### src/rtl/ad9826_spi_responder_pkg.sv
// Shared constants, register map and FSM state type for the AD9826 serial-port responder.
// Header decode helper used once the R/W and address bits of a frame have been shifted in.
package ad9826_pkg;

   localparam int FRAME_BITS = 16;
   localparam int ADDR_W     = 3;
   localparam int DATA_W     = 9;
   localparam int NUM_REGS   = 8;

   localparam logic [ADDR_W-1:0] REG_CONFIG = 3'd0;
   localparam logic [ADDR_W-1:0] REG_MUX    = 3'd1;
   localparam logic [ADDR_W-1:0] REG_PGA_R  = 3'd2;
   localparam logic [ADDR_W-1:0] REG_PGA_G  = 3'd3;
   localparam logic [ADDR_W-1:0] REG_PGA_B  = 3'd4;
   localparam logic [ADDR_W-1:0] REG_OFS_R  = 3'd5;
   localparam logic [ADDR_W-1:0] REG_OFS_G  = 3'd6;
   localparam logic [ADDR_W-1:0] REG_OFS_B  = 3'd7;

   typedef enum logic [1:0] {
      ST_IDLE,
      ST_SHIFT,
      ST_DRIVE,
      ST_DONE
   } state_e;

   typedef struct packed {
      logic              rw;
      logic [ADDR_W-1:0] addr;
   } hdr_t;

   function automatic hdr_t hdr_decode(input logic [ADDR_W:0] rw_addr);
      return hdr_t'(rw_addr);
   endfunction

endpackage

### src/rtl/ad9826_spi_responder_sync_edge_det.sv
// Multi-flop synchronizer with one extra flop for single-cycle rise/fall pulses.
// Latency SYNC_STAGES clk to the pulse; no backpressure, every edge is reported once.
module sync_edge_det
   import ad9826_pkg::*;
#(
   parameter int SYNC_STAGES = 2
) (
   input  logic clk,
   input  logic rst_n,
   input  logic din,
   output logic rise,
   output logic fall
);

   logic [SYNC_STAGES-1:0] sync_q, sync_d;
   logic                   prev_q, prev_d;

   always_comb begin
      sync_d = {sync_q[SYNC_STAGES-2:0], din};
      prev_d = sync_q[SYNC_STAGES-1];
   end

   // Reset to 0 even for idle-high lines: a release with the line low then shows no fall.
   always_ff @(posedge clk or negedge rst_n) begin
      if (!rst_n) begin
         sync_q <= '0;
         prev_q <= 1'b0;
      end else begin
         sync_q <= sync_d;
         prev_q <= prev_d;
      end
   end

   assign rise = sync_q[SYNC_STAGES-1] & ~prev_q;
   assign fall = ~sync_q[SYNC_STAGES-1] & prev_q;

endmodule

### src/rtl/ad9826_spi_responder.sv
// AD9826 3-wire serial-port responder: 8x9-bit register file, write commit and (with
// AD9826_RESP_READBACK_EN) read drive; SYNC_STAGES+1 clk input latency, no backpressure.
module ad9826_spi_responder
   import ad9826_pkg::*;
#(
   parameter int SYNC_STAGES = 2,
   parameter int FRAME_BITS  = ad9826_pkg::FRAME_BITS
) (
   input  logic                         clk,
   input  logic                         rst_n,
   input  logic                         sload,
   input  logic                         sclk,
   input  logic                         sdata_in,
   output logic                         sdata_out,
   output logic                         sdata_oe,
   output logic [NUM_REGS*DATA_W-1:0]   reg_flat,
   output logic                         wr_stb,
   output logic [ADDR_W-1:0]            wr_addr,
   output logic [DATA_W-1:0]            wr_data,
   output logic                         frame_err
);

   localparam int                CNT_W    = $clog2(FRAME_BITS + 1);
   localparam logic [CNT_W-1:0]  CNT_FULL = CNT_W'(FRAME_BITS);
   // Count just before the last zero bit: R/W and address sit in shift_q[5:2] here.
   localparam logic [CNT_W-1:0]  CNT_HDR  = CNT_W'(FRAME_BITS - DATA_W - 1);

   logic sload_rise, sload_fall, sclk_rise, sclk_fall;

   sync_edge_det #(.SYNC_STAGES(SYNC_STAGES)) u_sload_det (
      .clk  (clk),
      .rst_n(rst_n),
      .din  (sload),
      .rise (sload_rise),
      .fall (sload_fall)
   );

   sync_edge_det #(.SYNC_STAGES(SYNC_STAGES)) u_sclk_det (
      .clk  (clk),
      .rst_n(rst_n),
      .din  (sclk),
      .rise (sclk_rise),
      .fall (sclk_fall)
   );

   // Same depth as the sclk path so the data bit lines up with the detected rise.
   logic [SYNC_STAGES-1:0] sdi_sync_q, sdi_sync_d;
   logic                   sdi;

   always_comb begin
      sdi_sync_d = {sdi_sync_q[SYNC_STAGES-2:0], sdata_in};
   end

   always_ff @(posedge clk or negedge rst_n) begin
      if (!rst_n) begin
         sdi_sync_q <= '0;
      end else begin
         sdi_sync_q <= sdi_sync_d;
      end
   end

   assign sdi = sdi_sync_q[SYNC_STAGES-1];

   state_e             state_q;
   logic [CNT_W-1:0]   bit_cnt_q;
   logic [DATA_W-1:0]  shift_q;
   logic               rw_q;
   logic [ADDR_W-1:0]  addr_q;
   logic               bad_q;
   logic [DATA_W-1:0]  regs_q [NUM_REGS];
   logic               wr_stb_q;
   logic [ADDR_W-1:0]  wr_addr_q;
   logic [DATA_W-1:0]  wr_data_q;
   logic               frame_err_q;
   hdr_t               hdr;

`ifdef AD9826_RESP_READBACK_EN
   logic [DATA_W-1:0]  rd_shift_q;
   logic               oe_q;
   logic               out_q;
`else
   logic               unused_sclk_fall;
   assign unused_sclk_fall = sclk_fall;
`endif

   assign hdr = hdr_decode(shift_q[ADDR_W+2:2]);

   always_ff @(posedge clk or negedge rst_n) begin
      if (!rst_n) begin
         state_q     <= ST_IDLE;
         bit_cnt_q   <= '0;
         shift_q     <= '0;
         rw_q        <= 1'b0;
         addr_q      <= '0;
         bad_q       <= 1'b0;
         wr_stb_q    <= 1'b0;
         wr_addr_q   <= '0;
         wr_data_q   <= '0;
         frame_err_q <= 1'b0;
         for (int i = 0; i < NUM_REGS; i++) regs_q[i] <= '0;
`ifdef AD9826_RESP_READBACK_EN
         rd_shift_q  <= '0;
         oe_q        <= 1'b0;
         out_q       <= 1'b0;
`endif
      end else begin
         wr_stb_q    <= 1'b0;
         frame_err_q <= 1'b0;
         case (state_q)
            ST_IDLE: begin
               if (sload_fall) begin
                  bit_cnt_q <= '0;
                  shift_q   <= '0;
                  rw_q      <= 1'b0;
                  bad_q     <= 1'b0;
                  state_q   <= ST_SHIFT;
               end
            end
            ST_SHIFT, ST_DRIVE: begin
               // sload rise takes priority over any sclk edge seen in the same cycle.
               if (sload_rise) begin
`ifdef AD9826_RESP_READBACK_EN
                  oe_q <= 1'b0;
`endif
                  if (bit_cnt_q == CNT_FULL && !bad_q) begin
                     if (!rw_q) begin
                        regs_q[addr_q] <= shift_q;
                        wr_addr_q      <= addr_q;
                        wr_data_q      <= shift_q;
                        wr_stb_q       <= 1'b1;
                     end
                     state_q <= ST_DONE;
                  end else begin
                     frame_err_q <= 1'b1;
                     state_q     <= ST_IDLE;
                  end
               end else if (sclk_rise) begin
                  if (bit_cnt_q == CNT_FULL) begin
                     bad_q <= 1'b1;
                  end else begin
                     shift_q   <= {shift_q[DATA_W-2:0], sdi};
                     bit_cnt_q <= bit_cnt_q + 1'b1;
                     if (bit_cnt_q == CNT_HDR) begin
                        rw_q   <= hdr.rw;
                        addr_q <= hdr.addr;
`ifdef AD9826_RESP_READBACK_EN
                        if (hdr.rw) begin
                           rd_shift_q <= regs_q[hdr.addr];
                           state_q    <= ST_DRIVE;
                        end
`endif
                     end
                  end
               end
`ifdef AD9826_RESP_READBACK_EN
               else if (sclk_fall && state_q == ST_DRIVE) begin
                  if (bit_cnt_q == CNT_FULL) begin
                     oe_q <= 1'b0;
                  end else begin
                     oe_q       <= 1'b1;
                     out_q      <= rd_shift_q[DATA_W-1];
                     rd_shift_q <= {rd_shift_q[DATA_W-2:0], 1'b0};
                  end
               end
`endif
            end
            ST_DONE: state_q <= ST_IDLE;
            default: state_q <= ST_IDLE;
         endcase
      end
   end

`ifdef AD9826_RESP_READBACK_EN
   // Release the pad in the detection cycle rather than one clock later.
   assign sdata_oe  = oe_q & ~sload_rise;
   assign sdata_out = out_q;
`else
   assign sdata_oe  = 1'b0;
   assign sdata_out = 1'b0;
`endif

   always_comb begin
      reg_flat = '0;
      for (int i = 0; i < NUM_REGS; i++) reg_flat[i*DATA_W +: DATA_W] = regs_q[i];
   end

   assign wr_stb    = wr_stb_q;
   assign wr_addr   = wr_addr_q;
   assign wr_data   = wr_data_q;
   assign frame_err = frame_err_q;

endmodule

### config.mk
export PLATFORM = ihp-sg13g2
export DESIGN_NAME = ad9826_spi_responder
export DESIGN_NICKNAME = d
export VERILOG_FILES = /design/src/rtl/ad9826_spi_responder_pkg.sv /design/src/rtl/ad9826_spi_responder_sync_edge_det.sv /design/src/rtl/ad9826_spi_responder.sv
export SDC_FILE = /design/constraint.sdc
export NUM_CORES = 1
export LEC_CHECK = 0
export BUFFER_PORTS_ARGS = -buffer_cell sg13g2_buf_2
export CORE_MARGIN = 20
export CORE_UTILIZATION = 55
export CTS_CLUSTER_SIZE = 5
export DETAILED_ROUTE_END_ITERATION = 6
export PLACE_DENSITY = 0.82
export SYNTH_ARGS = -nofsm -noshare
export SYNTH_HDL_FRONTEND = slang
export SYNTH_SLANG_ARGS = --single-unit
### constraint.sdc
create_clock -name clk -period 2.5 [get_ports clk]
set_clock_uncertainty 0.05 [all_clocks]
set_input_delay 0.125 -clock clk [delete_from_list [all_inputs] [get_ports clk]]
set_output_delay 0.125 -clock clk [all_outputs]
set_load 0.005 [all_outputs]
==> results.md, run 1 <==
- Area Overhead vs Synth: 22.42%
- Max-fanout violation count: 1
- Register area share after synthesis: 67.19%
- Routed WL per cell: 31.23 µm
- Root buffer cell: buf_4
- Number of synthesized register bits: 115
- Worst-Margin Slew: 0.4260 ns
- Initial core utilization: 58.23%
- CP Launch Type: flip-flop
- Flop2flop setup slack: 0.70 ns
- Num CTS Buffers: 49
- Total GRT Usage: 8.558%
- Syn Area/Cell: 23.42 µm²
- Pre-antenna DRT Iters: 4
- CTS H-tree lvls: 5
- Fmax: 556.3 MHz
- Worst R2R Path Depth: 7
- VDD IR-drop max: 4.589 mV
- Cell depth of the worst hold path: 2
- Via count: 3,316
- Chip height: 163.5 µm
- Post-CTS Setup Inserts: 0
- Max Cap Viol: 0
- PortBufs: 90
- Count of unique library cells instantiated by Yosys: 28
- Clk buf depth: 3
- Worst Path Required: 2.75 ns
- Setup ws final: 0.7024 ns
- Crit path cell chain: buf_1 > xor2_1 > nand2_1 > nor2_1 > nand3_1 > buf_1 > mux2_1
- HP Start: sdata_in
- Synthesized area: 8384 µm²
- Vias in the first global route: 3,382
- Post_cts resized: 0
- CTS sink cnt: 115
- CP max stage delay: 0.25 ns
- Synth Warn #: 1
- Antenna Cells: 0
- Most common cell on crit path: buf_1
- RSZ-0062 raised after global routing: false
- Tapcell count: 0
- DRC violations left: 0
- Initial antenna violation count: 0
- Relative slew slack: 83.01%
- GRT overflow: 0
- Antenna-violating nets left: 0
- Filler Cell Count: 591
- Register Area: 5634 µm²
- CP Class: reg -> reg
- R2R Path Start: state_q[0]$_DFFE_PN0P_
- Skew-Pair Late Insertion Delay: 0.43 ns
- Avg Vias per Cell: 6.245
- Die area: 26,720 µm²
- Floorplan core area: 14,400 µm²
- Dpl cells: 465
- Critical Path Start: state_q[0]$_DFFE_PN0P_
- Status: complete, but fails checks
- Initial drt markers: 231
- Dpl hpwl: 11,990 µm
- Mapped Cells: 358
- CP arrival: 2.05 ns
- Worst hold path endpoint: sdi_sync_q[0]$_DFF_PN0_
- First-pass GRT wire length: 25,170 µm
- Clock slew at reported path FFs: 0.03 ns
- Final Hold Viols: 0
- Setup Viol. Count Final: 0
- Place WS: 0.7454 ns
- Max-slew violations: 0
- Power, Total: 4.279 mW
- Hold Path Class: in -> reg
- GPL Wtd Cong: 0.4843
- Largest net degree at the start of global routing: 17
- Pwr dens: 416.9 nW/µm²
- Setup TNS: 0 ns
- Crit-path slowest cell: xor2_1
- Static leakage: 339.9 nW
- Boundary Pins: 93
- Non-Filler Instances: 531
- Final Critical Period: 1.798 ns
- Worst r2r dst: reg_flat[47]$_DFFE_PN0P_
- Nets: 525
- Area of the multi-input gates: 2424 µm²
- Failing checks: fanout limit
- Final WL: 16,580 µm
- Layout cell share with drive strength beyond 1: 26.74%
- Critical Path Sink Type: flip-flop
- Rows: 31
- Chip width: 163.5 µm
- CTS tree: done
- Crit Path Max Fanout: 8
- Crit share post-route: 71.91%
==> Yosys cell counts <==
library cell	count	area, µm²
dfrbpq_1	115	5634
mux2_1	67	1216
o21ai_1	43	390.1
nand2_1	37	268.5
buf_1	16	116.1
nor2_1	14	101.6
inv_1	13	70.76
buf_4	6	87.09
buf_2	5	45.36
nand2b_1	5	45.36
a21oi_1	4	36.29
nor3_1	4	36.29
and2_1	3	27.22
nand3_1	3	27.22
nor4_1	3	32.66
or2_1	3	27.22
or4_1	3	43.55
nand4_1	2	21.77
nor2b_1	2	18.14
nor4_2	2	43.55
a21o_1	1	12.70
a22oi_1	1	10.85
nand2_2	1	10.89
nand3b_1	1	12.70
or3_1	1	12.70
tielo	1	7.258
xnor2_1	1	14.52
xor2_1	1	14.52
==> registers in the layout, indices dropped and copies added, names as in the netlist, 2 cells and up <==
| name | flops |
|---|---|
| u_sload_det.sync_q | 2 |
| addr_q | 3 |
| bit_cnt_q | 5 |
| shift_q | 9 |
| state_q | 2 |
| wr_addr | 3 |
| u_sclk_det.sync_q | 2 |
| wr_data | 9 |
| reg_flat | 72 |
| sdi_sync_q | 2 |
==> through the flow <==
stage | hold slack [ns] | instance area, µm² | util (%)
2_1_floorplan | 0.1072 | 8392 | -
3_3_place_gp | 0.1345 | 9272 | 64.39
3_5_place_dp | 0.1342 | 9272 | 64.39
4_1_cts | 0.1025 | 10260 | 71.28
5_1_grt | 0.08888 | 10260 | 71.28
6_report | 0.1164 | 10260 | 71.28
==> report_power, final <==
| group | total (mW) | switching [mW] | internal, mW |
|---|---|---|---|
| Sequential | 2.59 | 0.0396 | 2.55 |
| Combinational | 0.163 | 0.115 | 0.0486 |
| Clock | 1.53 | 0.566 | 0.964 |
==> what timing repair did <==
item | CTS | global route
endpoints found under the setup margin | 0 | 0
hold buffers | 4 | 0
hold endpoints to repair | 6 | 0
==> cell usage in the layout (no fill, tap or decap) <==
cell type and n:
nand2_2 1, inv_1 26, buf_8 16, or3_1 1, nand3_1 3, a21o_1 1, buf_4 33, buf_2 90
buf_1 43, tielo 2, or2_1 3, nand2_1 37, and2_1 3, nand3b_1 1, nand4_1 2, nand2b_1 5
xor2_1 1, xnor2_1 1, nor3_1 4, nor2_1 14, nor2b_1 2, a22oi_1 1, or4_1 3, dfrbpq_1 115
o21ai_1 43, mux2_1 67, a21oi_1 4, dlygate4sd3_1 4, nor4_2 2, nor4_1 3
==> logic make-up after synthesis <==
logic type / synth area share [%]
and+or+nand+nor: 8.699
muxes: 14.50
xor gates and xnor gates: 0.3462
DFF: 67.19
other: 0.08656
AOI/OAI and AO/OA: 5.366
buffers and inverters: 3.809
==> routing by layer <==
| layer | routed length, µm | part of all wire, % | up-vias | GRT usage, % |
|---|---|---|---|---|
| Metal1 | - | - | 1649 | - |
| Metal2 | 9076 | 55 | 1536 | 22.95 |
| Metal4 | 809 | 4.9 | 0 | 0.03433 |
| Metal3 | 6699 | 40 | 131 | 12.49 |
| Metal5 | 0 | 0 | - | 0 |
==> worst max path at each step <==
stage	endpoint
6_report	reg_flat[47]$_DFFE_PN0P_
5_1_grt	reg_flat[47]$_DFFE_PN0P_
3_5_place_dp	reg_flat[53]$_DFFE_PN0P_
2_1_floorplan	reg_flat[17]$_DFFE_PN0P_
3_3_place_gp	reg_flat[26]$_DFFE_PN0P_
4_1_cts	reg_flat[47]$_DFFE_PN0P_
==> cell type report <==
type                    instances  area share, %
repair buffers                137          11.63
multi-input cells             202          23.62
tie cells                       2         0.1414
clock inverters                13         0.6894
clock buffers                  49          8.344
inverters                      13         0.6894
flip-flops and latches        115          54.89
==> critical path, delay by kind of cell, from the launching register on <==
family	cells	cell delay, ns
xor gates and xnor gates	1	0.25
buffers and inverters	2	0.41
DFF	1	0.20
muxes	1	0.18
and+or+nand+nor	3	0.58
No activity file was read; power rests on OpenSTA's default activity.
==> run 2, diff against run 1 <==
- clock period: 2.5 -> 1.7 ns (I/O delays scaled with it)
==> run 2 against run 1 <==
Effect of this change:
- the run still ends with fanout limit unresolved
- critical endpoint is now reg_flat[2]$_DFFE_PN0P_
- highest routed layer unchanged
- global-route usage is 0.10 points lower
- die area stayed put
- final cell count is 0.56% higher
- count of clock-buffer cells in the layout stayed put
- sequential share of layout area is 0.25 points lower
- combinational power is 42% higher
- hold slack worse by 0.041 ns
- sequential cell count stayed put
- register-to-register slack worse by 0.60 ns
- power is 47% higher
- largest cell class unchanged
==> results.md, run 2 (synthesis gave the netlist of run 1 again) <==
- Dpl hpwl: 11,670 µm (was 11,990 µm)
- Final WL: 16,510 µm (was 16,580 µm)
- Crit-path slowest cell: or3_1 (was xor2_1)
- Largest net degree at the start of global routing: 17 (unchanged)
- Initial core utilization: 58.23% (unchanged)
- Cell depth of the worst hold path: 2 (unchanged)
- Final Hold Viols: 0 (unchanged)
- Area Overhead vs Synth: 22.98% (was 22.42%)
- Via count: 3,169 (was 3,316)
- Crit Path Max Fanout: 8 (unchanged)
- Skew-Pair Late Insertion Delay: 0.43 ns (about the same)
- Avg Vias per Cell: 5.934 (was 6.245)
- Max-slew violations: 0 (unchanged)
- Static leakage: 337.4 nW (was 339.9 nW)
- Most frequent cells in the layout: dfrbpq_1 (115), buf_2 (94), mux2_1 (67), o21ai_1 (43), buf_1 (41) (was dfrbpq_1 (115), buf_2 (90), mux2_1 (67), o21ai_1 (43), buf_1 (43))
- Num CTS Buffers: 49 (unchanged)
- Pre-antenna DRT Iters: 4 (unchanged)
- RSZ-0062 raised after global routing: false (unchanged)
- Fmax: 624.6 MHz (was 556.3 MHz)
- Max Cap Viol: 0 (unchanged)
- Chip width: 163.5 µm (unchanged)
- DRC violations left: 0 (unchanged)
- Crit share post-route: 94.17% (was 71.91%)
- GPL Wtd Cong: 0.4845 (was 0.4843)
- R2R Path Start: bit_cnt_q[0]$_DFFE_PN0P_ (was state_q[0]$_DFFE_PN0P_)
- Root buffer cell: buf_4 (unchanged)
- PortBufs: 90 (unchanged)
- Routed WL per cell: 30.92 µm (was 31.23 µm)
- Rows: 31 (unchanged)
- Crit path cell chain: or2_1 > or3_1 > or4_1 > nand3b_1 > buf_1 > mux2_1 (was buf_1 > xor2_1 > nand2_1 > nor2_1 > nand3_1 > buf_1 > mux2_1)
- Hold Path Class: in -> reg (unchanged)
- Buf/Inv on CP: 1 (was 2)
- CTS sink cnt: 115 (unchanged)
- Place WS: 0.07236 ns (was 0.7454 ns)
- Failing checks: fanout limit (unchanged)
- Status: complete, but fails checks (unchanged)
- Setup ws final: 0.09904 ns (was 0.7024 ns)
- Clock slew at reported path FFs: 0.04 ns (was 0.03 ns)
- Initial drt markers: 111 (was 231)
- Power, Total: 6.293 mW (was 4.279 mW)
- Worst R2R Path Depth: 6 (was 7)
- Tapcell count: 0 (unchanged)
- Min Hold Slack: 0.07532 ns (was 0.1164 ns)
- CTS H-tree lvls: 5 (unchanged)
- Floorplan core area: 14,400 µm² (unchanged)
- CP Class: reg -> reg (unchanged)
- Pwr dens: 610.3 nW/µm² (was 416.9 nW/µm²)
- Antenna Cells: 0 (unchanged)
- First-pass GRT wire length: 24,800 µm (was 25,170 µm)
- Boundary Pins: 93 (unchanged)
- Antenna-violating nets left: 0 (unchanged)
- CP Launch Type: flip-flop (unchanged)
- Die area: 26,720 µm² (unchanged)
- Total GRT Usage: 8.453% (was 8.558%)
- Area post-placement: 9306 µm² (was 9272 µm²)
- Worst-Margin Slew: 0.3885 ns (was 0.4260 ns)
- Layout cell share with drive strength beyond 1: 27.72% (was 26.74%)
- Clk buf depth: 3 (unchanged)
- Vias in the first global route: 3,303 (was 3,382)
- Setup Viol. Count Final: 0 (unchanged)
- Relative slew slack: 84.51% (was 83.01%)
- Initial antenna violation count: 0 (unchanged)
- Worst r2r dst: reg_flat[2]$_DFFE_PN0P_ (was reg_flat[47]$_DFFE_PN0P_)
- Max-fanout violation count: 1 (unchanged)
- Max reg flops: 72 (unchanged)
- Final Critical Period: 1.601 ns (was 1.798 ns)
- Finished Cell Area: 10,310 µm² (was 10,260 µm²)
- Flop2flop setup slack: 0.1 ns (was 0.70 ns)
- VDD IR-drop max: 5.647 mV (was 4.589 mV)
- Worst Path Required: 1.95 ns (was 2.75 ns)
- Nets: 528 (was 525)
- Worst hold path endpoint: u_sload_det.sync_q[0]$_DFF_PN0_ (was sdi_sync_q[0]$_DFF_PN0_)
- CP arrival: 1.85 ns (was 2.05 ns)
- Post-CTS Setup Inserts: 0 (unchanged)
- GRT overflow: 0 (unchanged)
- CP max stage delay: 0.26 ns (was 0.25 ns)
- Largest delay share family, worst path: simple AND/OR/NAND/NOR gates (unchanged)
- Critical Path Sink Type: flip-flop (unchanged)
- Commonest non-fill, non-tap cell in the layout: dfrbpq_1 (unchanged)
- CTS tree: done (unchanged)
- Setup TNS: 0 ns (unchanged)
- HP Start: sload (was sdata_in)
- Chip height: 163.5 µm (unchanged)
[run 2: cell types whose count changed in the layout (fill, tap and decap cells not counted), sizes merged]
cell / before / now
buf: 182 / 185
[run 2: cell type report]
class	count	area, µm²
sequential	115	5634
fill	566	4088
multi-input combinational	202	2435
timing repair buffer	140	1230
clock buffer	49	856.4
clock inverter	13	70.76
inverter	13	70.76
tie	2	14.52
[run 2: worst max-delay path by stage]
| stage | start | end | slack [ns] | cells past startpoint |
|---|---|---|---|---|
| floorplan | bit_cnt_q[0]$_DFFE_PN0P_ | reg_flat[17]$_DFFE_PN0P_ | 0.35 | 7 |
| global placement | bit_cnt_q[0]$_DFFE_PN0P_ | reg_flat[26]$_DFFE_PN0P_ | 0.13 | 6 |
| detailed placement | bit_cnt_q[0]$_DFFE_PN0P_ | reg_flat[23]$_DFFE_PN0P_ | 0.07 | 6 |
| CTS | bit_cnt_q[0]$_DFFE_PN0P_ | reg_flat[24]$_DFFE_PN0P_ | 0.07 | 6 |
| global route | bit_cnt_q[0]$_DFFE_PN0P_ | reg_flat[2]$_DFFE_PN0P_ | 0.009 | 6 |
| finish | bit_cnt_q[0]$_DFFE_PN0P_ | reg_flat[2]$_DFFE_PN0P_ | 0.1 | 6 |
[run 2: per-layer routing]
| metal | GRT usage [%] | vias up | wire (µm) |
|---|---|---|---|
| Metal4 | 0.1717 | 0 | 268 |
| Metal2 | 23.21 | 1457 | 9704 |
| Metal1 | - | 1660 | - |
| Metal5 | 0 | - | 0 |
| Metal3 | 11.81 | 52 | 6537 |
[run 2: report_power, final]
group,internal [mW],switching [mW]
registers,3.74,0.0595
clock network,1.42,0.840
logic,0.0737,0.158
[run 2: repair_timing]
item,in CTS,in global routing
setup endpoints to repair,0,12
resized for setup,0,2
hold buffers,4,0
hold endpoints to repair,8,0
[run 2: stage by stage]
step                      util, %  instances
final                       71.61        534
after global routing        71.61        534
after CTS                   71.52        534
after floorplan                 -        359
after detailed placement    64.63        468
after global placement      64.63        468
[run 2: worst reg2reg max path, stage delays in order (launching register included)]
cell	delay, ns
dfrbpq_1	0.22
or2_1	0.16
or3_1	0.26
or4_1	0.24
nand3b_1	0.18
buf_1	0.19
mux2_1	0.19
==> run 3, diff against run 2 <==
- CTS_BUF_LIST: default -> sg13g2_buf_8
==> run 3 against run 2 <==
Effect of this change:
- the run still ends with fanout limit unresolved
- clock power up 36%
- utilization up 2.0 points
- critical path depth is the same
- worst setup slack lost 0.047 ns
- count of clock-buffer cells in the layout unchanged
- largest power group unchanged
- register-to-register slack worse by 0.05 ns
- routed wire length rose by 1.1%
- power rose by 13%
- combinational power barely moved
- first-iteration DRC count grew 49%
==> results.md, run 3 (synthesis gave the netlist of run 1 again) <==
- Status: complete, but fails checks (unchanged)
- Failing checks: fanout limit (unchanged)
- Worst-Margin Slew: 0.4494 ns (was 0.3885 ns)
- Num CTS Buffers: 49 (unchanged)
- Root buffer cell: buf_8 (was buf_4)
- CP Class: reg -> reg (unchanged)
- Routed WL per cell: 31.26 µm (was 30.92 µm)
- Skew-Pair Late Insertion Delay: 0.29 ns (was 0.43 ns)
- Internal power component: 5.953 mW (was 5.235 mW)
- Area Overhead vs Synth: 26.42% (was 22.98%)
- Min Hold Slack: 0.1402 ns (was 0.07532 ns)
- DRC violations left: 0 (unchanged)
- Initial core utilization: 58.23% (unchanged)
- Avg Vias per Cell: 6.127 (was 5.934)
- CTS sink cnt: 115 (unchanged)
- Non-Filler Instances: 534 (unchanged)
- Crit Path Max Fanout: 8 (unchanged)
- Most frequent cells in the layout: dfrbpq_1 (115), buf_2 (94), mux2_1 (67), buf_8 (49), o21ai_1 (43) (was dfrbpq_1 (115), buf_2 (94), mux2_1 (67), o21ai_1 (43), buf_1 (41))
- First-pass GRT wire length: 25,190 µm (was 24,800 µm)
- Pwr dens: 672.6 nW/µm² (was 610.3 nW/µm²)
- Chip width: 163.5 µm (unchanged)
- Clock slew at reported path FFs: 0.02 ns (was 0.04 ns)
- GRT overflow: 0 (unchanged)
- RSZ-0062 raised after global routing: false (unchanged)
- CTS H-tree lvls: 5 (unchanged)
- Final Critical Period: 1.648 ns (was 1.601 ns)
- Fmax: 607.0 MHz (was 624.6 MHz)
- Commonest non-fill, non-tap cell in the layout: dfrbpq_1 (unchanged)
- Max reg flops: 72 (unchanged)
- Antenna Cells: 0 (unchanged)
- Switching share of power: 16.50% (was 16.81%)
- Nets: 528 (unchanged)
- Critical Path Sink Type: flip-flop (unchanged)
- Floorplan core area: 14,400 µm² (unchanged)
- Final WL: 16,690 µm (was 16,510 µm)
- Max-fanout violation count: 1 (unchanged)
- Dpl hpwl: 11,670 µm (unchanged)
- Initial antenna violation count: 0 (unchanged)
- Crit share post-route: 96.91% (was 94.17%)
- Combinational share of power: 3.2% (was 3.7%)
- Static leakage: 334.8 nW (was 337.4 nW)
- Area post-placement: 9306 µm² (unchanged)
- GPL Wtd Cong: 0.4845 (unchanged)
- Dpl cells: 468 (unchanged)
- Setup TNS: 0 ns (unchanged)
- Relative slew slack: 82.08% (was 84.51%)
- Max Cap Viol: 0 (unchanged)
- CP Launch Type: flip-flop (unchanged)
- Power, Total: 7.130 mW (was 6.293 mW)
- Clock power share: 43.2% (was 35.9%)
- Max-slew violations: 0 (unchanged)
- CTS tree: done (unchanged)
- Sequential share of power: 53.5% (was 60.4%)
- PortBufs: 90 (unchanged)
- Total GRT Usage: 8.602% (was 8.453%)
- Largest net degree at the start of global routing: 17 (unchanged)
- Final Hold Viols: 0 (unchanged)
- Die area: 26,720 µm² (unchanged)
- Switch Pwr: 1.176 mW (was 1.058 mW)
- Setup Viol. Count Final: 0 (unchanged)
- Rows: 31 (unchanged)
- Pre-antenna DRT Iters: 4 (unchanged)
- Worst Path Required: 1.82 ns (was 1.95 ns)
- CP arrival: 1.77 ns (was 1.85 ns)
- VDD IR-drop max: 5.321 mV (was 5.647 mV)
- Clk buf depth: 3 (unchanged)
- Tapcell count: 0 (unchanged)
- Boundary Pins: 93 (unchanged)
- Antenna-violating nets left: 0 (unchanged)
- Initial drt markers: 165 (was 111)
- Layout cell share with drive strength beyond 1: 27.53% (was 27.72%)
- Vias in the first global route: 3,336 (was 3,303)
- Chip height: 163.5 µm (unchanged)
- Finished Cell Area: 10,600 µm² (was 10,310 µm²)
- Via count: 3,272 (was 3,169)
- Hold Path Class: reg -> reg (was in -> reg)
run 3: changes by cell type in the layout (fill, tap and decap cells not counted):
cell    delta
buf_4     -33
buf_8     +33
nor4_1     +1
nor4_2     -1
run 3: power by group through the flow:
stage,logic (mW),registers (mW),clock network [mW]
floorplan,0.143,3.81,0
global placement,0.213,3.84,0
detailed placement,0.222,3.84,0
CTS,0.230,3.81,3.10
global route,0.255,3.82,3.24
finish,0.232,3.82,3.08
run 3: per-layer routing:
metal / global-route usage, % / up-vias / wire length (µm)
Metal5: 0 / - / 0
Metal4: 0.1030 / 0 / 383
Metal3: 12.14 / 63 / 6605
Metal2: 23.54 / 1544 / 9704
Metal1: - / 1665 / -
run 3: timing repair:
action | in CTS | in global routing
setup buffers | 0 | 0
endpoints found under the setup margin | 0 | 8
endpoints found under the hold margin | 5 | 0
gates resized for setup | 0 | 1
hold buffers | 4 | 0
run 3: worst paths after layout:
kind | startpoint | endpoint | slack [ns] | cells after the start
max | state_q[1]$_DFFE_PN0P_ | reg_flat[62]$_DFFE_PN0P_ | 0.05 | 6
min | u_sload_det.sync_q[0]$_DFF_PN0_ | u_sload_det.sync_q[1]$_DFF_PN0_ | 0.14 | 0
max reg2reg | state_q[1]$_DFFE_PN0P_ | reg_flat[62]$_DFFE_PN0P_ | 0.05 | 6
min reg2reg | u_sload_det.sync_q[0]$_DFF_PN0_ | u_sload_det.sync_q[1]$_DFF_PN0_ | 0.14 | 0
max in group asynchronous | rst_n | reg_flat[6]$_DFFE_PN0P_ | 0.69 | 4
min in group asynchronous | rst_n | reg_flat[14]$_DFFE_PN0P_ | 0.36 | 2
run 3: critical path: stages, from the launching register on:
cell	delay [ns]
dfrbpq_1	0.26
xnor2_1	0.15
nor2_1	0.14
nand2_1	0.11
nor4_1	0.38
buf_4	0.26
mux2_1	0.18
run 3: area by class of cell:
type / count / area [µm²]
Clock inverter: 13 / 70.76
Fill cell: 531 / 3799
Inverter: 13 / 70.76
Clock buffer: 49 / 1156
Multi-Input combinational cell: 202 / 2424
Tie cell: 2 / 14.52
Sequential cell: 115 / 5634
Timing Repair Buffer: 140 / 1230
run 3: stage by stage:
stage	setup WS, ns	utilization [%]
after CTS	0.06628	73.60
after global placement	0.1293	64.63
final	0.05246	73.61
after floorplan	0.3526	-
after global routing	0.007845	73.61
after detailed placement	0.07236	64.63
